[src/rtl/bin_gray_counter.sv]
// bin_gray_counter: registered binary counter with a registered Gray-code
// copy of the count and a one-cycle rollover pulse.
//
// Ports:
//   clk       rising-edge clock
//   rst_n     asynchronous active-low reset (clears bin, gray, wrap)
//   clr       synchronous clear (highest priority)
//   load      synchronous load of load_bin (beats en)
//   load_bin  W-bit binary value to load
//   en        count enable, one step per cycle
//   up        direction, 1 = up, 0 = down (only with macro below)
//   bin       registered binary count
//   gray      registered Gray code of bin
//   wrap      registered pulse on a counted rollover
//
// Macro BIN_GRAY_COUNTER_UPDOWN_EN: when defined, up is honoured and
// the counter counts both ways; otherwise it counts up only and up is
// ignored.

module bin_gray_counter #(
    parameter int W = 4
) (
    input  logic         clk,
    input  logic         rst_n,
    input  logic         clr,
    input  logic         load,
    input  logic [W-1:0] load_bin,
    input  logic         en,
    input  logic         up,
    output logic [W-1:0] bin,
    output logic [W-1:0] gray,
    output logic         wrap
);

    logic [W-1:0] next_bin;
    logic         next_wrap;

`ifdef BIN_GRAY_COUNTER_UPDOWN_EN
    always_comb begin
        next_bin  = bin;
        next_wrap = 1'b0;
        priority case (1'b1)
            clr: begin
                next_bin = '0;
            end
            load: begin
                next_bin = load_bin;
            end
            en: begin
                if (up) begin
                    next_bin  = bin + 1'b1;
                    next_wrap = (bin == {W{1'b1}});
                end else begin
                    next_bin  = bin - 1'b1;
                    next_wrap = (bin == '0);
                end
            end
            default: begin
                next_bin = bin;
            end
        endcase
    end
`else
    // Direction input has no effect in the up-only build.
    logic unused_up;
    assign unused_up = up;

    always_comb begin
        next_bin  = bin;
        next_wrap = 1'b0;
        priority case (1'b1)
            clr: begin
                next_bin = '0;
            end
            load: begin
                next_bin = load_bin;
            end
            en: begin
                next_bin  = bin + 1'b1;
                next_wrap = (bin == {W{1'b1}});
            end
            default: begin
                next_bin = bin;
            end
        endcase
    end
`endif

    // Gray is derived from next_bin so both registers update together.
    always_ff @(posedge clk or negedge rst_n) begin
        if (!rst_n) begin
            bin  <= '0;
            gray <= '0;
            wrap <= 1'b0;
        end else begin
            bin  <= next_bin;
            gray <= next_bin ^ (next_bin >> 1);
            wrap <= next_wrap;
        end
    end

endmodule

[config.mk]
export PLATFORM = asap7
export DESIGN_NAME = bin_gray_counter
export DESIGN_NICKNAME = d
export VERILOG_FILES = /design/src/rtl/bin_gray_counter.sv
export SDC_FILE = /design/constraint.sdc
export NUM_CORES = 1
export LEC_CHECK = 0
export BUFFER_PORTS_ARGS = -buffer_cell BUFx3_ASAP7_75t_R
export CAP_MARGIN = 20
export CORE_AREA = 1 1 5.1 5.3
export CORNER = TC
export DETAILED_ROUTE_END_ITERATION = 10
export DIE_AREA = 0 0 6.1 6.3
export GPL_TIMING_DRIVEN = 0
export PLACE_DENSITY_LB_ADDON = 0.05
export SLEW_MARGIN = 20
export SYNTH_ARGS = -nofsm -noshare
export SYNTH_HDL_FRONTEND = slang
export SYNTH_SLANG_ARGS = --single-unit
export TNS_END_PERCENT = 20
[constraint.sdc]
# times in ps, capacitances in fF
create_clock -name clk -period 470 [get_ports clk]
set_clock_uncertainty 20 [all_clocks]
set_input_delay 70.5 -clock clk [delete_from_list [all_inputs] [get_ports clk]]
set_output_delay 70.5 -clock clk [all_outputs]
set_load 1 [all_outputs]
* Yosys cells after proc, flatten, opt, wreduce, memory -nomap -nowiden
Index checks and enable logic that the tools add are counted.
Word-level totals: bits in latches 0, output and inout port bits 9, word-level logic and storage cells 12, bits in writable memories 0, bits in registers 9, memory bits (read-only) 0, input port bits 10, memories 0
Operators by class: bitwise logic cells 1, reductions and logical operators 0, mux-type cells 6, $add $sub $neg 1, equality and inequality tests 1, $lt $le $gt $ge 0, $mul 0, divide/modulo/power cells 0, shift-type cells 0
Operator list (count):
- 4-bit two-way mux | 3
- 4-bit by 1-bit adder with 4-bit output (second input constant) | 1
- 4-bit equality test (second input constant) | 1
- 4-bit by 3-bit XOR with 4-bit output | 1
- 1-bit two-way mux | 3

* Logic depth before layout (Yosys ltp)
Gate-level depths: netlist (run 1).
word-level depth 5, gate-level depth with buffers 6, mapped depth without buffers 4

* Least setup slack after synthesis (run 1)
Ideal clock, no wire load.
path kind input to register, start input load, end register gray[1], stages 5, buffers on the path 2, data required time 427.5 ps, arrival 193.6 ps, setup slack 234.0 ps, library setup time 22.5 ps, cells stage by stage BUFx6f OR5x1 OA211x2 BUFx6f XOR2x1
Between the ends: longest elaborated chain between the ends 3
Ends and longest elaborated chain:
- from (decl) | line 26 | input logic load,
- 4-bit two-way mux (2 in a row) | line 71 | priority case (1'b1)
- net next_bin[2] | line 35 | logic [W-1:0] next_bin;
- 4-bit by 3-bit XOR with 4-bit output | line 97 | gray <= next_bin ^ (next_bin >> 1);
- to (signal assigned) | line 97
- to (decl) | line 31 | output logic [W-1:0] gray,
The timed path passes the listed nets, and every way through them passes these cells.

==> metrics, run 1 <==
HP Class=in2async; Synth Instances=51; fin crit period=265 ps; vias in the first global route=469; CTS clk-pin slew, worst paths=15 ps; Final Cycle Share=0.564; CP Max Fanout=4; fin. max-slew vios=0; cell chain of the critical path=INVx1, BUFx2, BUFx3; Cell Area, Synth=7.13 sq um; CTS tree=done; area leader, netlist=DFFASRHQNx1; reg2reg setup slack=233 ps; WP data arrival=175 ps; worst slew pin tran=50.7 ps; Worst Hold Slack=4.82 ps; Setup Viol. Count Final=0; worst reg2reg endpoint=gray[0]$_DFF_PN0_; Crit path required time=380 ps; Detail Route Antenna Nets=0; gpl congestion=0.475; Synth Warn #=1; leak pwr=6.98 nW; pin count of the biggest net entering global routing=10; initial DRC count=1; clock sinks=8; peak supply drop=1.04 mV; most frequent cells in the layout=BUFx3, INVx1, DFFASRHQNx1, TIEHIx1, BUFx2; PwrDens=4470 nW/um^2; maximum clock path buffer count=2; drc violations=0; share of post-route cells with drive strength above 1=0.481; ant diodes=0; Pre-antenna DRT Iters=2; combinational fraction of design power=0.320; post-synth top area share=0.425; Total GRT Usage=0.0415; asr flop ratio synth=1.00; Cell Int Power=0.0312 mW; Total Wirelength=109 um; Switch Pwr=0.0132 mW; DR vias=503; Cell Rows=15; PortBufs=16; core area=16.4 sq um; run status=finished, final reports clean; Root Driver=BUFx2; Top Ports=19; hold buffers post-CTS=0; slowest cell on the critical path=DFFASRHQNx1; M2 Routed Length=39 um; post_cts resized=0; worst reg-to-reg path cell count=5; clock share of power=0.288; GRT overflow=0; initial cell density of the core=0.435; NumNets Final=89; worst setup path class=reg2out; width of the die=6.10 um; Max transition margin=0.841; area delta synth->final=39.3%; number of synthesized register bits=8; post-DP HPWL=96.3 um; global-route wire length before repair=190 um; top cell family by delay on the critical path=flip-flops; clock buffer count from CTS=3; max incr delay on CP=72 ps; M3 wire len=48 um; Crit. End Element=output port; Die Y=6.30 um; unrepaired setup endpoints after global routing=no; Final Core Density=0.605; FMAX=3770 MHz; WL/cell=1.02 um; CTS H-tree depth=1; average instance area after synthesis=0.140 sq um; vias per std cell=4.70; TNS Setup=0 ps; R2R Path Start=bin[0]$_DFF_PN0_; post-synthesis sequential area ratio=0.425; Die ar.=38.4 sq um; CP startpoint kind=flip-flop; Seq pwr share=0.392; Post-CTS Setup Inserts=0; final hold violation count=0; commonest non-fill, non-tap cell in the layout=BUFx3; post-synth cell types=24; switch share=0.297; WL M4=11 um; max cap viols=0; Buf+Inv Stages, Crit Path=3; overall power=0.0444 mW; Most used DFF post-synth=DFFASRHQNx1; ranking of synthesized cells by area=DFFASRHQNx1, INVx1, XNOR2x2; Clock Latency Late Sink=37 ps
[cell type report]
class | count | area [sq um]
inverters | 12 | 0.539
plain buffers | 4 | 0.510
tie cells | 8 | 0.350
repair buffers | 16 | 1.40
well taps | 30 | 0.875
fillers | 100 | 6.47
clock buffers | 3 | 0.219
flip-flops and latches | 8 | 3.03
multi-input cells | 26 | 3.00
[routing by layer]
metal,vias up,track usage,share of wire
M2,257,0.0771,0.36
M4,11,0.0206,0.10
M6,0,0,0
M3,31,0.0700,0.44
M7,-,0,0
M1,204,-,-
M5,0,0.0403,0.092
[flip-flops by register name (all words and copies together) (netlist names)]
name / count
gray: 3
bin: 4
wrap: 1
[power by group through the flow]
| stage | clock network (mW) | logic (mW) | registers, mW |
|---|---|---|---|
| finish | 0.0128 | 0.0142 | 0.0174 |
| global route | 0.0138 | 0.0150 | 0.0175 |
| global placement | 0 | 0.0142 | 0.0177 |
| CTS | 0.0131 | 0.0143 | 0.0174 |
| floorplan | 0 | 0.00909 | 0.0175 |
| detailed placement | 0 | 0.0143 | 0.0177 |
[stage by stage]
step	worst slack, ps	area [sq um]	std cells
6_report	205	9.93	107
2_1_floorplan	234	7.44	58
4_1_cts	204	9.93	107
5_1_grt	198	9.93	107
3_5_place_dp	216	9.71	104
3_3_place_gp	216	9.71	104
[worst reg2reg max path, stage by stage, from the launching register on]
cell and delay [ps]:
DFFASRHQNx1 72, INVx1 22, AO21x1 24, AO32x1 32, BUFx6f 20, XOR2x2 32
[worst max path at each step]
stage                        endpoint              from  slack [ps]  cells after the start
global route                  gray[3]  bin[3]$_DFF_PN0_         198                      3
finish                        gray[3]  bin[3]$_DFF_PN0_         205                      3
CTS                           gray[3]  bin[3]$_DFF_PN0_         204                      3
global placement    gray[0]$_DFF_PN0_                en         216                      6
detailed placement  gray[0]$_DFF_PN0_                en         216                      6
floorplan           gray[1]$_DFF_PN0_              load         234                      5
[cell usage after synthesis, types with 2 or more instances]
library cell  count
DFFASRHQNx1       8
BUFx6f            3
AO21x1            2
INVx1            11
NOR2x1            2
OA21x2            3
XNOR2x2           3
AND2x2            3
[logic make-up after synthesis]
| family | Yosys count | synth area share |
|---|---|---|
| and+or+nand+nor | 12 | 0.160 |
| AOI/OAI and AO/OA | 9 | 0.147 |
| DFF | 8 | 0.425 |
| other | 1 | 0.00613 |
| xor gates and xnor gates | 5 | 0.115 |
| buffers and inverters | 16 | 0.147 |
Power figures use the tool's default switching activity.
==> inputs of run 2 (changes only) <==
- clock period: 470 -> 275 ps (I/O delays scaled with it)
==> run 2 against run 1 <==
Sequential share of layout area decreased by 0.44 points. Die area did not move. Worst hold slack gained 2.9 ps. Non-clock buffer count increased by 2. Worst setup slack lost 170 ps. Utilization is 0.89 points higher. Sequential cell count unchanged. Cell count rose by 1.9%. Critical endpoint is now gray[0]$_DFF_PN0_. Largest power group unchanged. Highest routed layer unchanged.
==> metrics, run 2 (same netlist as run 1, synthesis figures left out) <==
run status=finished, final reports clean; clock sinks=8; Detail Route Antenna Nets=0; core area=16.4 sq um; Seq pwr share=0.391; maximum clock path buffer count=2; Root Driver=BUFx2; cell chain of the critical path=INVx1, AO21x1, AO32x1, BUFx6f, XOR2x2; CTS tree=done; top cell family by delay on the critical path=flip-flops; unrepaired setup endpoints after global routing=no; slowest cell on the critical path=DFFASRHQNx1; Die Y=6.30 um; largest reg by FF count=bin; hold buffers post-CTS=2; FMAX=4230 MHz; Die ar.=38.4 sq um; vias in the first global route=481; max incr delay on CP=72 ps; area delta synth->final=41.3%; gpl congestion=0.475; largest registers=bin x4, gray x3, wrap x1; post-DP HPWL=96.3 um; WL M4=13 um; NumNets Final=91; Worst Hold Slack=7.75 ps; Cell Rows=15; Post-CTS Setup Inserts=0; worst setup path class=reg2reg; initial cell density of the core=0.435; Cell Int Power=0.0537 mW; Final Cycle Share=0.860; Switch Pwr=0.0225 mW; Max transition margin=0.840; Total Wirelength=107 um; overall power=0.0762 mW; Clock Latency Late Sink=37 ps; PortBufs=16; share of post-route cells with drive strength above 1=0.494; GRT overflow=0; Final Cell Area=10.1 sq um; TNS Setup=0 ps; M2 Routed Length=36 um; HP Class=in2reg; drc violations=0; leak pwr=7.12 nW; combinational fraction of design power=0.324; ant diodes=0; DR vias=486; commonest non-fill, non-tap cell in the layout=BUFx3; worst slew pin tran=51.2 ps; # fillers=99; fin. max-slew vios=0; Pre-antenna DRT Iters=3; pin count of the biggest net entering global routing=10; WL/cell=0.982 um; Total GRT Usage=0.0413; reg2reg setup slack=39 ps; post_cts resized=0; Top Ports=19; PwrDens=7560 nW/um^2; dpl cell area=9.71 sq um; final hold violation count=0; peak supply drop=1.77 mV; WP data arrival=238 ps; Crit. End Element=flip-flop; most frequent cells in the layout=BUFx3, INVx1, DFFASRHQNx1, TIEHIx1, BUFx2; clock buffer count from CTS=3; width of the die=6.10 um; Placed Cells incl. Taps=104; CTS H-tree depth=1; Largest register FFs=4; fin cells=109; Crit path required time=276 ps; max cap viols=0; CTS clk-pin slew, worst paths=14 ps; CP startpoint kind=flip-flop; vias per std cell=4.46; initial DRC count=11; switch share=0.295; top layer in use=M5; clock share of power=0.285; global-route wire length before repair=192 um; Buf+Inv Stages, Crit Path=2; M3 wire len=47 um; Setup Viol. Count Final=0; fin crit period=236 ps; CP Max Fanout=5
## run 2: cell types whose count changed in the layout (fill, tap and decap cells not counted), sizes merged
cell / previous run / this run
BUF: 23 / 25
## run 2: power by group through the flow
stage / clock network, mW / logic (mW) / registers, mW
3_3_place_gp: 0 / 0.0243 / 0.0303
6_report: 0.0217 / 0.0247 / 0.0298
2_1_floorplan: 0 / 0.0155 / 0.0299
3_5_place_dp: 0 / 0.0245 / 0.0303
5_1_grt: 0.0237 / 0.0260 / 0.0299
4_1_cts: 0.0224 / 0.0250 / 0.0298
## run 2: final timing paths
path | start | to | cells past startpoint
min in group asynchronous | rst_n | bin[2]$_DFF_PN0_ | 3
hold reg to reg | bin[3]$_DFF_PN0_ | wrap$_DFF_PN0_ | 2
setup / recovery | bin[0]$_DFF_PN0_ | gray[0]$_DFF_PN0_ | 5
max in group asynchronous | rst_n | wrap$_DFF_PN0_ | 3
setup reg to reg | bin[0]$_DFF_PN0_ | gray[0]$_DFF_PN0_ | 5
hold / removal | clr | wrap$_DFF_PN0_ | 3
## run 2: cell type report
cell class / instances / area (sq um) / share of cell area
timing repair buffer: 18 / 1.55 / 0.153
sequential: 8 / 3.03 / 0.301
buffer: 4 / 0.510 / 0.0507
inverter: 12 / 0.539 / 0.0535
tap: 30 / 0.875 / 0.0868
tie: 8 / 0.350 / 0.0347
clock buffer: 3 / 0.219 / 0.0217
multi-input combinational: 26 / 3.00 / 0.298
## run 2: through the flow
step | util | worst slack [ps]
after detailed placement | 0.592 | 40.3
after global placement | 0.592 | 40.8
final | 0.614 | 38.6
after CTS | 0.614 | 38.2
after floorplan | - | 46.3
after global routing | 0.614 | 32.1
## run 2: worst register-to-register path, delay by kind of cell, from the launching register on
family                    cells  stage delay [ps]
DFF                           1               72
AOI/OAI and AO/OA             2               55
buffers and inverters         2               42
xor gates and xnor gates      1               32
## run 2: layer usage
metal	global-route usage	up-vias
M6	0	0
M5	0.0403	0
M3	0.0700	25
M2	0.0729	242
M4	0.0241	11
M7	0	-
M1	-	208
==> inputs of run 3 (changes only) <==
- MAX_ROUTING_LAYER: not set -> M5
- SETUP_SLACK_MARGIN: not set -> 15.0
==> run 3 against run 2 <==
Die area did not move. Worst setup slack got worse by 0.11 ps. Total power about the same. Maximum frequency barely moved. Register-to-register slack barely moved. Sequential power about the same. First-iteration DRC count rose by 27%.
==> metrics, run 3 (same netlist as run 1, synthesis figures left out) <==
DP Worst Slack=40.3 ps; # fillers=99; DR vias=479; most frequent cells in the layout=BUFx3, INVx1, DFFASRHQNx1, TIEHIx1, BUFx2; global-route wire length before repair=192 um; NumNets Final=91; CTS clk-pin slew, worst paths=14 ps; Total GRT Usage=0.0538; initial cell density of the core=0.435; run status=finished, final reports clean; M2 Routed Length=38 um; vias in the first global route=479; GRT overflow=0; hold path depth=3; Post-CTS Setup Inserts=0; Crit. End Element=flip-flop; worst setup path class=reg2reg; fin crit period=236 ps; ant diodes=0; Final Core Density=0.614; gpl congestion=0.516; CP startpoint kind=flip-flop; WP data arrival=238 ps; dpl cell area=9.71 sq um; share of post-route cells with drive strength above 1=0.494; fin cells=109; clock buffer count from CTS=3; Cell Rows=15; clock sinks=8; Final Cell Area=10.1 sq um; Max transition margin=0.840; CTS H-tree depth=1; worst slew pin tran=51.2 ps; Root Driver=BUFx2; PortBufs=16; Die Y=6.30 um; TNS Setup=0 ps; CP Max Fanout=5; leak pwr=7.12 nW; core area=16.4 sq um; post-DP HPWL=96.3 um; WL M4=11 um; Placed Cells incl. Taps=104; WL/cell=0.982 um; area delta synth->final=41.3%; Pre-antenna DRT Iters=3; overall power=0.0762 mW; peak supply drop=1.77 mV; Die ar.=38.4 sq um; largest registers=bin x4, gray x3, wrap x1; FMAX=4230 MHz; PwrDens=7560 nW/um^2; vias per std cell=4.39; pin count of the biggest net entering global routing=10; Detail Route Antenna Nets=0; worst reg-to-reg path cell count=5; Largest register FFs=4; M3 wire len=47 um; post_cts resized=0; initial DRC count=14; Total Wirelength=107 um; Setup Viol. Count Final=0; maximum clock path buffer count=2; commonest non-fill, non-tap cell in the layout=BUFx3; fin. max-slew vios=0; largest reg by FF count=bin; final worst slack=38.5 ps; Clock Latency Late Sink=37 ps; Final Cycle Share=0.860; Top Ports=19; drc violations=0; width of the die=6.10 um; HP Class=in2reg; CTS tree=done; Worst Hold Slack=7.75 ps; max cap viols=0; Crit path required time=276 ps; final hold violation count=0; unrepaired setup endpoints after global routing=no
[run 3: path summary, 6_finish.rpt]
path | from | end | slack [ps]
max | bin[0]$_DFF_PN0_ | gray[0]$_DFF_PN0_ | 39
min | clr | wrap$_DFF_PN0_ | 8
max reg2reg | bin[0]$_DFF_PN0_ | gray[0]$_DFF_PN0_ | 39
min reg2reg | bin[3]$_DFF_PN0_ | wrap$_DFF_PN0_ | 61
max in group asynchronous | rst_n | wrap$_DFF_PN0_ | 212
min in group asynchronous | rst_n | bin[2]$_DFF_PN0_ | 9
[run 3: power by group]
part           switching, mW  internal [mW]
logic                0.00973         0.0150
registers            0.00216         0.0276
clock network         0.0106         0.0111
[run 3: critical path, cell delays in order (launching register included)]
cell and delay (ps):
DFFASRHQNx1 72, INVx1 21, AO21x1 24, AO32x1 32
BUFx6f 20, XOR2x2 31
[run 3: layout make-up]
cell class                 count  area, sq um  area share
buffer                         4        0.510      0.0507
clock buffer                   3        0.219      0.0217
inverter                      12        0.539      0.0535
multi-input combinational     26         3.00       0.298
sequential                     8         3.03       0.301
tap                           30        0.875      0.0868
tie                            8        0.350      0.0347
timing repair buffer          18         1.55       0.153
[run 3: timing repair]
action / 4_1_cts / 5_1_grt
endpoints found under the hold margin: 8 / 0
hold buffers: 2 / 0
setup endpoints to repair: 0 / 0
[run 3: per-layer routing]
metal	GRT usage	vias up	share of wire
M1	-	208	-
M2	0.0771	237	0.36
M3	0.0708	23	0.44
M4	0.0195	11	0.10
M5	0.0392	0	0.093
M6	-	0	0
M7	-	-	0
